==> config.mk <==
export PLATFORM = asap7
export DESIGN_NAME = spi_mem_arbiter
export DESIGN_NICKNAME = d
export VERILOG_FILES = /design/src/rtl/spi_mem_arbiter.sv
export SDC_FILE = /design/constraint.sdc
export NUM_CORES = 1
export LEC_CHECK = 0
export BUFFER_PORTS_ARGS = -buffer_cell BUFx4_ASAP7_75t_R
export CORE_UTILIZATION = 56
export CORNER = TC
export DETAILED_ROUTE_END_ITERATION = 6
export PLACE_DENSITY = 0.82
export SLEW_MARGIN = 0
export SYNTH_ARGS = -nofsm -noshare
export SYNTH_HDL_FRONTEND = slang
export SYNTH_SLANG_ARGS = --single-unit
==> constraint.sdc <==
# times in ps, capacitances in fF
create_clock -name clk -period 370 [get_ports clk]
set_input_delay 37 -clock clk [delete_from_list [all_inputs] [get_ports clk]]
set_output_delay 37 -clock clk [all_outputs]
set_load 3 [all_outputs]
==> src/rtl/spi_mem_arbiter.sv <==
// spi_mem_arbiter: two-requester round-robin arbiter in front of a 16-bit-frame SPI memory master
module spi_mem_arbiter #(
   parameter int CLKDIV = 2,
   parameter int GAP = 2
) (
   input  logic        clk,
   input  logic        rst_n,
   input  logic [1:0]  req_valid,
   output logic [1:0]  req_ready,
   input  logic [1:0]  req_rw,
   input  logic [13:0] req_addr,
   input  logic [15:0] req_wdata,
   output logic        rsp_valid,
   output logic        rsp_id,
   output logic [7:0]  rsp_rdata,
   output logic        busy,
   output logic        sclk_pin,
   output logic        cs_pin,
   output logic        mosi_pin,
   input  logic        miso_pin
);
   localparam int CW = $clog2(GAP * CLKDIV + CLKDIV + 1);
   localparam logic [CW-1:0] DIV_END = CW'(CLKDIV - 1);
   localparam logic [CW-1:0] GAP_END = CW'(GAP * CLKDIV - 1);

   typedef enum logic [2:0] {ST_IDLE, ST_SETUP, ST_SHIFT, ST_HOLD, ST_GAP} state_t;

   state_t        state, state_nx;
   logic [CW-1:0] cnt;
   logic [4:0]    half;
   logic [15:0]   sreg;
   logic [7:0]    rdata;
   logic          last, id, rw, win, tick, accept;

   assign win    = &req_valid ? ~last : req_valid[1];
   assign accept = |req_ready;
   assign tick   = cnt == DIV_END;

   // state register
   always_ff @(posedge clk or negedge rst_n)
      if (!rst_n) state <= ST_IDLE;
      else        state <= state_nx;

   // next-state: each phase ends when its clk-cycle counter expires
   always_comb begin
      state_nx = state;
      case (state)
         ST_IDLE:  state_nx = accept ? ST_SETUP : ST_IDLE;
         ST_SETUP: state_nx = tick ? ST_SHIFT : ST_SETUP;
         ST_SHIFT: state_nx = (tick && half == 5'd31) ? ST_HOLD : ST_SHIFT;
         ST_HOLD:  state_nx = tick ? ST_GAP : ST_HOLD;
         ST_GAP:   state_nx = (cnt == GAP_END) ? ST_IDLE : ST_GAP;
         default:  state_nx = ST_IDLE;
      endcase
   end

   // outputs decoded from state; sclk is high on even half-periods of SHIFT
   always_comb begin
      busy      = state != ST_IDLE;
      req_ready = (state == ST_IDLE && rst_n) ? (req_valid & (win ? 2'b10 : 2'b01)) : 2'b00;
      cs_pin    = !(state == ST_SETUP || state == ST_SHIFT || state == ST_HOLD);
      sclk_pin  = state == ST_SHIFT && !half[0];
      mosi_pin  = (state == ST_SETUP || state == ST_SHIFT) && sreg[15];
      rsp_valid = state == ST_GAP && cnt == '0;
      rsp_id    = id;
      rsp_rdata = (rsp_valid && rw) ? rdata : 8'h00;
   end

   // datapath: phase counter, half-period index, command capture, tx/rx shifters
   always_ff @(posedge clk or negedge rst_n)
      if (!rst_n) begin
         cnt   <= '0;
         half  <= '0;
         sreg  <= '0;
         rdata <= '0;
         last  <= 1'b1;
         id    <= 1'b0;
         rw    <= 1'b0;
      end else begin
         cnt  <= (state_nx != state || (state == ST_SHIFT && tick)) ? '0 : cnt + 1'b1;
         half <= state != ST_SHIFT ? 5'd0 : (tick ? half + 5'd1 : half);
         if (accept) begin
            id   <= win;
            last <= win;
            rw   <= req_rw[win];
            sreg <= {win ? req_addr[13:7] : req_addr[6:0], req_rw[win],
                     req_rw[win] ? 8'h00 : (win ? req_wdata[15:8] : req_wdata[7:0])};
         end else if (state == ST_SHIFT && tick && !half[0])
            sreg <= {sreg[14:0], 1'b0};
         if (tick && (state == ST_SETUP || (state == ST_SHIFT && half[0] && half != 5'd31)))
            rdata <= {rdata[6:0], miso_pin};
      end
endmodule

* Word level (Yosys, flattened, before mapping)
Index checks and enable logic that the tools add are counted.
** Word-level totals
- Input port bits :: 37
- Logic and storage cells :: 67
- Register bits after elaboration :: 38
- Output and inout port bits :: 16
** Cells by class
- Add/sub/neg operators :: 2
- Reductions and logical operators :: 24
- Bitwise operators :: 2
- Equality and inequality tests :: 10
- $lt $le $gt $ge :: 1
- Mux-type cells :: 20
** Operator list (count)
- $mux W16 :: 2
- $mux W8 :: 3
- $pmux W3 S5 :: 1
- $logic_and A1 B1 Y1 :: 11
- $mux W5 :: 2
- $eq A3 B2 Y1 const B :: 3
- $mux W3 :: 3
- $mux W7 :: 1
- $eq A3 B1 Y1 const B :: 2
- $logic_not A3 Y1 :: 2
- $mux W2 :: 3
- $add A5 B1 Y5 const B :: 1
- $eq A5 B5 Y1 const B :: 1
- $mux W1 :: 5
- $ne A5 B5 Y1 const B :: 1
- $logic_or A1 B1 Y1 :: 4
- $reduce_bool A2 Y1 :: 2
- $add A3 B1 Y3 const B :: 1
- $eq A3 B3 Y1 const B :: 1
- $ne A3 B2 Y1 const B :: 1
- $ne A3 B3 Y1 :: 1
- $reduce_bool A3 Y1 :: 1
- $and A2 B2 Y2 :: 1
- $logic_not A1 Y1 :: 2
- 4 further kinds :: 4

* Longest topological paths before layout
Gate-level depths: netlist (run 1).
- Depth after elaboration :: 11
- Depth in mapped cells :: 9
- Depth with buffers taken out :: 7

* Worst setup path before layout (run 1)
OpenSTA, ideal clock, no wires.
- Path type :: register -> register
- Start :: register half[0]
- End :: register rdata[2]
- Arrival time :: 245.2 ps
- Required time :: 345.4 ps
- Setup slack :: 100.2 ps
- Clock period less this slack :: 269.8 ps
- Cell stages (with the launch flop) :: 7
- Path buffers :: 1
- Setup time :: 24.6 ps
- Cell sequence :: DFFASRHQNx1 OR5x1 AND4x1 OA211x2 BUFx3 AND2x2 AOI21x1
** Between the ends
- Longest elaborated chain between the ends :: 4
- Elaborated cells between the ends (all ways) :: 5
- Those cells by class :: eq/ne: 1; reduce/logical: 4
** RTL lines
- from (decl) :: line 30 : logic [4:0] half;
- from (signal assigned) :: line 81 : half <= state != ST_SHIFT ? 5'd0 : (tick ? half + 5'd1 : half);
- $ne A5 B5 Y1 or $logic_and A1 B1 Y1 (tied branches) :: line 90 : if (tick && (state == ST_SETUP || (state == ST_SHIFT && half[0] && half != 5'd31)))
- $logic_and A1 B1 Y1 * :: line 90
- $logic_or A1 B1 Y1 * :: line 90
- $logic_and A1 B1 Y1 * :: line 90
- to (signal assigned) :: line 91 : rdata <= {rdata[6:0], miso_pin};
- to (decl) :: line 32 : logic [7:0] rdata;
Mark *: on every way between the ends. The rest lies on a longest branch, timed or not.
A chain may end at the register's enable or synchronous reset.

* Final worst setup path (run 1)
- Start :: register state[2]
- End :: output port req_ready[0]
** Between the ends
- Longest elaborated chain between the ends :: 3
** RTL lines
- from (decl) :: line 28 : state_t state, state_nx;
- from (signal assigned) :: line 42 : else state <= state_nx;
- $logic_not A3 Y1 :: line 60 : req_ready = (state == ST_IDLE && rst_n) ? (req_valid & (win ? 2'b10 : 2'b01)) : 2'b00;
- $logic_and A1 B1 Y1 :: line 60
- $mux W2 :: line 60
- to (decl) :: line 9 : output logic [1:0] req_ready,
No other way between the ends.

==> summary by stage, run 1 <==
Floorplan
The count of boundary I/O pins is 53. The number of core rows is 28. The starting density of the core is 57.3%. The core region is 57.6 µm². The overall die height is 9.68 µm. The horizontal die dimension is 9.68 µm. The full die area is 93.6 µm².

Detailed routing
After detailed routing, the total wire length is 597 µm. The number of vias in the routed layout is 2452. After detailed routing, the number of remaining DRC violations is 0.

The first routing iteration left 45 violations. In the routed layout, each cell is associated on average with a via count of 6.44. The count of nets left with antenna violations once routing finished came out at 0. The total M3 wirelength after detailed routing is 286 µm. The detailed-router iteration count before antenna repair is 4. After detailed routing, the wire length on M2 is 218 µm.

In the detailed route, the total length drawn on M4 is 61 µm. After detailed routing, the average wire length per cell comes to 1.57 µm.

Worst hold path
The startpoint of the most critical hold path is miso_pin. Counting instances, the worst hold path has a depth of 2. The min-delay analysis places its worst path in the category in2reg. The endpoint of the worst hold-timing path is rdata[0].

Global route
After global routing the overflow that remains totals 0. The global-route wire length before repair is 991 µm. In the global route stage, overall resource usage came out at 8.27%. Entering global routing, the biggest net connects 39 pins. The number of global-route vias before repair is 2276.

Final layout
Cells with a size suffix above 1 make up 33.5% of the layout. Across the whole layout, storage elements account for 14.4 µm². The final antenna diode count is 0. Summing all multi-input logic gate instances after layout gives 16.0 µm². The count of filler cells inserted in the layout is 319. Compared with the post-synthesis result, the final layout area differs by 25.4%. At the end of the flow, the number of nets in the layout was 361.

Logic synthesis
Of the synthesized area, sequential elements account for 43.6%. Summed over all instances, the cell type with the most area after synthesis is DFFASRHQNx1_ASAP7_75t_R. The distinct cell type count after synthesis is 32. The synthesized instance count is 238. After synthesis, the most frequently instantiated cells are DFFASRHQNx1_ASAP7_75t_R (38), AND2x2_ASAP7_75t_R (24), AND3x1_ASAP7_75t_R (22). The leading cell type by number of instances after synthesis is DFFASRHQNx1_ASAP7_75t_R. The post-synthesis instance area is 33.0 µm². The share of the synthesized area in compound gates (AO/OA/AOI/OAI) is 19.7%. The synthesized area per cell is 0.139 µm². The register bit total from synthesis is 38. After synthesis, the largest family of logic cells by area is simple AND/OR/NAND/NOR gates. Summed over its instances, the top area cell type makes up 43.6% of the synthesized netlist area. The simple-gate share of the synthesized area is 27.7%. The primary flip-flop cell chosen by synthesis mapping is DFFASRHQNx1_ASAP7_75t_R. After Yosys synthesis, XOR and XNOR cells account for 0.972% of the synthesized area. By area the synthesized netlist is led by DFFASRHQNx1_ASAP7_75t_R (44%), AND2x2_ASAP7_75t_R (6.4%), AND3x1_ASAP7_75t_R (5.8%). Of the total synthesized cell area, the portion taken by full adders, half adders and majority gates is 0%. The number of synthesis warnings is 1. The proportion of synthesized flip-flops having asynchronous set or reset is 100%.

Setup path
STA classifies the critical path endpoint as a primary output. Traced cell by cell, the critical path runs through AND4x1, AND3x1, BUFx4. In this run the register-to-register setup slack is 55 ps. For the worst flop-to-flop path, the logic depth is 6. The slowest stage of the critical path belongs to the cell DFFASRHQNx1_ASAP7_75t_R. The critical path's largest stage delay is 101 ps. The element type at the critical path start is a flip-flop. The start-to-end type of the worst setup path is reg2out. The data arrival time at the worst-slack endpoint is 317 ps. For the worst setup path, the data required time is 333 ps. In this run the critical register-to-register path is launched from state[2].

In this run the critical register-to-register path is captured at sreg[15]. Along the worst path, the maximum fanout reaches 12.

Timing
The final critical-path required period is 354 ps. The setup TNS is 0 ps. Setup violations remaining at the end of the flow were counted as 0. The final hold violation count is 0. Measured against its own limit, the worst slew margin works out to 60.9%. The post-route clock period utilization is 95.7%.

Based on the critical path, the design can be clocked at up to 2.83 GHz. For the pin with the worst max-slew slack, the measured transition is 125 ps. The count of final max-slew check failures is 0. The clock arrives with 4.82 ps of skew. Setup repair after global routing left no endpoint under its margin.

Pwr
The leakage component of the power is 30.4 nW. In this run, flip-flops and latches consume 38.5% of the power. The total power consumption of the routed design is 620 µW. The maximum vdd ir drop is 3080 µV. The portion of total power attributed to the clock network is 12.2%.

The share of total power dissipated in combinational logic is 49.3%. The switching power share of the total is 39.7%. Power spread over the standard cell area amounts to 15000 nW/µm². Summed over all nets, the switching power comes to 246 µW. The internal power consumption is 373 µW.

Clocking
CTS saw 38 sinks. The number of H-tree levels is 2. Gates resized during post-CTS repair numbered 0.

TritonCTS built the clock tree. No sink is reached through more buffers than the 2 on the longest clock path. The clock latency at the later pin of the worst-skew pair is 53 ps. The clock transition at the register clock pins on the worst setup and hold paths after CTS is 35 ps. Buffers inserted during clock tree synthesis total 5.

Clock tree synthesis selected as its root buffer the cell BUFx2_ASAP7_75t_R. The count of hold-fix buffers inserted at cts is 0.

Place
The detailed placement HPWL is 454 µm. The congestion estimate from routability-driven global placement came to 0.544. The count of buffers added on input and output ports is 52.

Flow run
The tool flagged a number of max-cap violations equal to 0.

Outcome
The flow ran to the end, and the final reports show no timing, DRC or antenna violations.
## cell families after synthesis
| group | count (synthesis) |
|---|---|
| AO/OA/AOI/OAI | 59 |
| XOR/XNOR | 2 |
| buffers and inverters | 38 |
| flip-flops | 38 |
| other | 1 |
| AND/OR/NAND/NOR | 100 |
## state kept, by name, summed over array words and instances (netlist names)
register / cells
last: 1
cnt: 3
sreg: 16
rsp_id: 1
rdata: 8
half: 5
rw: 1
state: 3
## critical path, delay by kind of cell, from the launching register on
| family | cells | cell delay, ps |
|---|---|---|
| buffers and inverters | 1 | 35 |
| AND/OR/NAND/NOR | 2 | 126 |
| flip-flops | 1 | 101 |
## layout make-up
class	instances	share of cell area, %
Multi-Input combinational cell	161	38.6
Sequential cell	38	34.8
Timing Repair Buffer	57	13.9
Tie cell	38	4.02
Tap cell	56	3.95
Inverter	23	2.78
Clock buffer	8	1.97
## placed cells by master, fill, tap and decap left out, types with 2 or more instances in the layout
cell	n
AND2x2_ASAP7_75t_R	24
AND3x1_ASAP7_75t_R	22
AND4x1_ASAP7_75t_R	3
AO21x1_ASAP7_75t_R	19
AO221x1_ASAP7_75t_R	7
AO32x1_ASAP7_75t_R	10
AOI21x1_ASAP7_75t_R	11
BUFx2_ASAP7_75t_R	6
BUFx3_ASAP7_75t_R	5
BUFx4_ASAP7_75t_R	52
DFFASRHQNx1_ASAP7_75t_R	38
INVx1_ASAP7_75t_R	20
INVx4_ASAP7_75t_R	2
NAND2x1_ASAP7_75t_R	21
NAND2x2_ASAP7_75t_R	2
NOR2x1_ASAP7_75t_R	13
OA211x2_ASAP7_75t_R	3
OA21x2_ASAP7_75t_R	4
OAI21x1_ASAP7_75t_R	3
OR2x2_ASAP7_75t_R	3
OR3x1_ASAP7_75t_R	6
OR5x1_ASAP7_75t_R	3
TIEHIx1_ASAP7_75t_R	38
XOR2x2_ASAP7_75t_R	2
## per-layer routing
layer  vias up  part of all wire, %  global-route usage (%)
M2        1284                   37                    19.2
M1         952                    -                       -
M6           0                    0                       0
M7           -                    0                       0
M4          43                   10                    2.84
M3         173                   48                    15.9
M5           0                  5.2                    2.68
## metrics by stage
stage               instances  instance area (µm²)  hold slack, ps  util [%]  setup WS [ps]
finish                    381                 41.4            7.65      71.9           16.1
global route              381                 41.4            2.25      71.9          0.619
CTS                       379                 41.2            5.50      71.6           9.40
detailed placement        371                 40.4            59.5      70.2           62.2
global placement          371                 40.4            58.7      70.2           67.1
floorplan                 275                 34.6            10.3         -            100
## what timing repair did
action                                  4_1_cts  5_1_grt
setup buffers                                 0        2
endpoints found under the hold margin         0        0
endpoints found under the setup margin        0        8
## how the worst max path moves through the flow
stage,cells after the start,start,slack [ps],end
floorplan,6,half[0],100,rdata[2]
detailed placement,6,state[2],62,sreg[15]
global route,3,state[2],0.6,req_ready[0]
CTS,4,state[0],9,rsp_rdata[1]
finish,3,state[2],16,req_ready[0]
global placement,6,state[2],67,sreg[10]
## power groups by stage
stage | Sequential, mW | Combinational, mW | Clock (mW)
after floorplan | 0.228 | 0.272 | 0
after global placement | 0.246 | 0.294 | 0
after detailed placement | 0.247 | 0.296 | 0
after CTS | 0.243 | 0.297 | 0.0767
after global routing | 0.243 | 0.320 | 0.0792
final | 0.239 | 0.305 | 0.0754
Power figures use the tool's default switching activity.
==> run 2, diff against run 1 <==
Settings changed: CTS_CLUSTER_DIAMETER set to 5, MAX_ROUTING_LAYER set to M5.
==> summary by stage, run 2 (same netlist as run 1, synthesis figures left out) <==
Final layout
The final antenna diode count is 0. The number of nets in the finished design is 360. Once layout is done, the placed cells without fillers occupy 41.4 µm². In the layout the commonest cells are BUFx4_ASAP7_75t_R (52), DFFASRHQNx1_ASAP7_75t_R (38), TIEHIx1_ASAP7_75t_R (38).

The register with the most flip-flops in the layout has 16 of them. Leaving out fill and tap cells, the most frequent cell in the layout is BUFx4_ASAP7_75t_R. The non-filler instance count after layout is 380. The most flop-heavy register is sreg. Cells with a size suffix above 1 make up 33.6% of the layout. From synthesis to final layout, the design area changed by 25.4%. The largest registers in the layout are sreg: 16 flops, rdata: 8 flops, half: 5 flops.

Timing
The achievable frequency is 2.80 GHz. The smallest clock period supported by the final layout is computed as 358 ps. In this run the tightest slew margin relative to its limit is 60.7%. The count of final max-slew check failures is 0. Adding up every negative setup slack in the final design gives 0 ps. The worst-case setup margin in the final layout is 12.4 ps.

The final hold violation count was 0. Setup repair after global routing left no endpoint under its margin. At the pin with the least slew margin, the transition time is 126 ps. The post-route clock period utilization is 96.6%. Setup violations remaining at the end of the flow were counted as 0. The worst clock skew is 5.80 ps.

Place
The routability congestion estimate from global placement is 0.568. Timing analysis after detailed placement gives a worst setup slack of 59.6 ps. The cell area after placement is 40.4 µm².

The wire-length estimate of the detail-placed layout is 470 µm. In this run, placement finished with an instance count of 371. Port buffering added 52 buffers.

Clocking
The CTS tree is built. The cell sitting at the root of the clock tree is a BUFx2_ASAP7_75t_R. Clock-pin slew was measured on the worst setup and hold paths at 39 ps.

The number of H-tree levels is 2. TritonCTS created 5 clock buffers. The clock passes through at most 2 buffers. The number of sinks on the clock net is 38. At the later pin of the worst-skew pair, clock insertion delay measures 54 ps.

Global route
The number of global-route vias before repair is 2345. The global-route wire length before repair is 1010 µm. The overall routing resource usage is 11.0%. The largest net degree at the start of global routing is 39. After global routing the overflow that remains totals 0.

Floorplan
In this run the count of I/O pins placed on the die edge is 53. The full die area is 93.6 µm². Measured along the x axis, the die boundary spans 9.68 µm. The number of core rows is 28. The initial utilization of the core area, before any placement, comes to 57.3%. The overall die height is 9.68 µm. The core box area is 57.6 µm².

Detailed routing
The total M4 wirelength after detailed routing is 68 µm. The detailed-router iteration count before antenna repair is 4. The detailed router put a total of 207 µm of wire on M2. The vias per cell is 6.57.

The number of vias in the routed layout is 2498. The detailed-route wire length per cell is 1.63 µm. Summed over all layers, the routed wires come to 618 µm. Detailed routing placed a total of 298 µm of wire on M3. After the first detailed-routing iteration, the DRC count stood at 80. The DRC violations left is 0. The count of nets left with antenna violations once routing finished came out at 0.

Setup path
On the worst path, the slowest cell contributes a delay of 102 ps. The worst setup path is launched from a flip-flop. Traced cell by cell, the critical path runs through AND4x1, AND3x1, BUFx4. The largest fanout of any net on the critical path is 12.

The start-to-end type of the worst setup path is reg2out. The count of buffering cells on the critical path with inverters included is 1. For the worst setup path, the data required time is 333 ps. The kind of cell adding the most delay to the critical path is simple AND/OR/NAND/NOR gates. The data arrival time at the worst-slack endpoint is 321 ps. The type of destination of the critical path is a primary output. Among all stages on the critical path, the largest delay is contributed by DFFASRHQNx1_ASAP7_75t_R.

Worst hold path
The path class of the tightest hold or removal check is in2reg.

Flow run
The number of maximum-capacitance violations is 0.

Outcome
The run finished with clean final reports.

Pwr
The maximum vdd ir drop is 3660 µV. The leakage component of the power is 30.5 nW. The total power divided by cell area is 15000 nW/µm². The total power consumption of the routed design is 623 µW.
run 2: report_power, final:
group	internal [mW]	total (mW)	switching (mW)
Clock	0.0354	0.0764	0.0410
Sequential	0.185	0.240	0.0551
Combinational	0.151	0.306	0.155
Total	0.372	0.623	0.251
run 2: stage by stage:
stage	utilization [%]	hold slack, ps
6_report	71.9	5.02
5_1_grt	71.9	2.15
4_1_cts	71.6	4.35
3_5_place_dp	70.2	60.7
3_3_place_gp	70.2	58.8
2_1_floorplan	-	10.3
run 2: per-layer routing:
| layer | share of wire, % | track usage [%] | vias up |
|---|---|---|---|
| M1 | - | - | 950 |
| M2 | 33 | 18.9 | 1345 |
| M3 | 48 | 16.5 | 162 |
| M4 | 11 | 2.52 | 41 |
| M5 | 7.0 | 3.48 | 0 |
| M6 | 0 | - | 0 |
| M7 | 0 | - | - |
run 2: timing repair:
item	CTS	global route
setup buffers	0	1
resized for setup	0	1
endpoints found under the setup margin	0	8
hold buffers	0	0
run 2: area by class of cell:
class	count	area (µm²)
Clock inverter	1	0.0875
Fill cell	317	16.2
Multi-Input combinational cell	161	16.0
Sequential cell	38	14.4
Inverter	23	1.15
Clock buffer	7	0.744
Timing Repair Buffer	56	5.72
Tap cell	56	1.63
Tie cell	38	1.66
run 2: final timing paths:
kind,to,start,slack [ps],cells past startpoint
max in group asynchronous,last,rst_n,295,2
worst max register to register,sreg[9],state[2],52,6
worst max-delay path,req_ready[0],state[2],12,3
min in group asynchronous,rdata[0],rst_n,17,2
worst min register to register,rdata[7],rdata[7],58,1
worst min-delay path,rdata[0],miso_pin,5,2
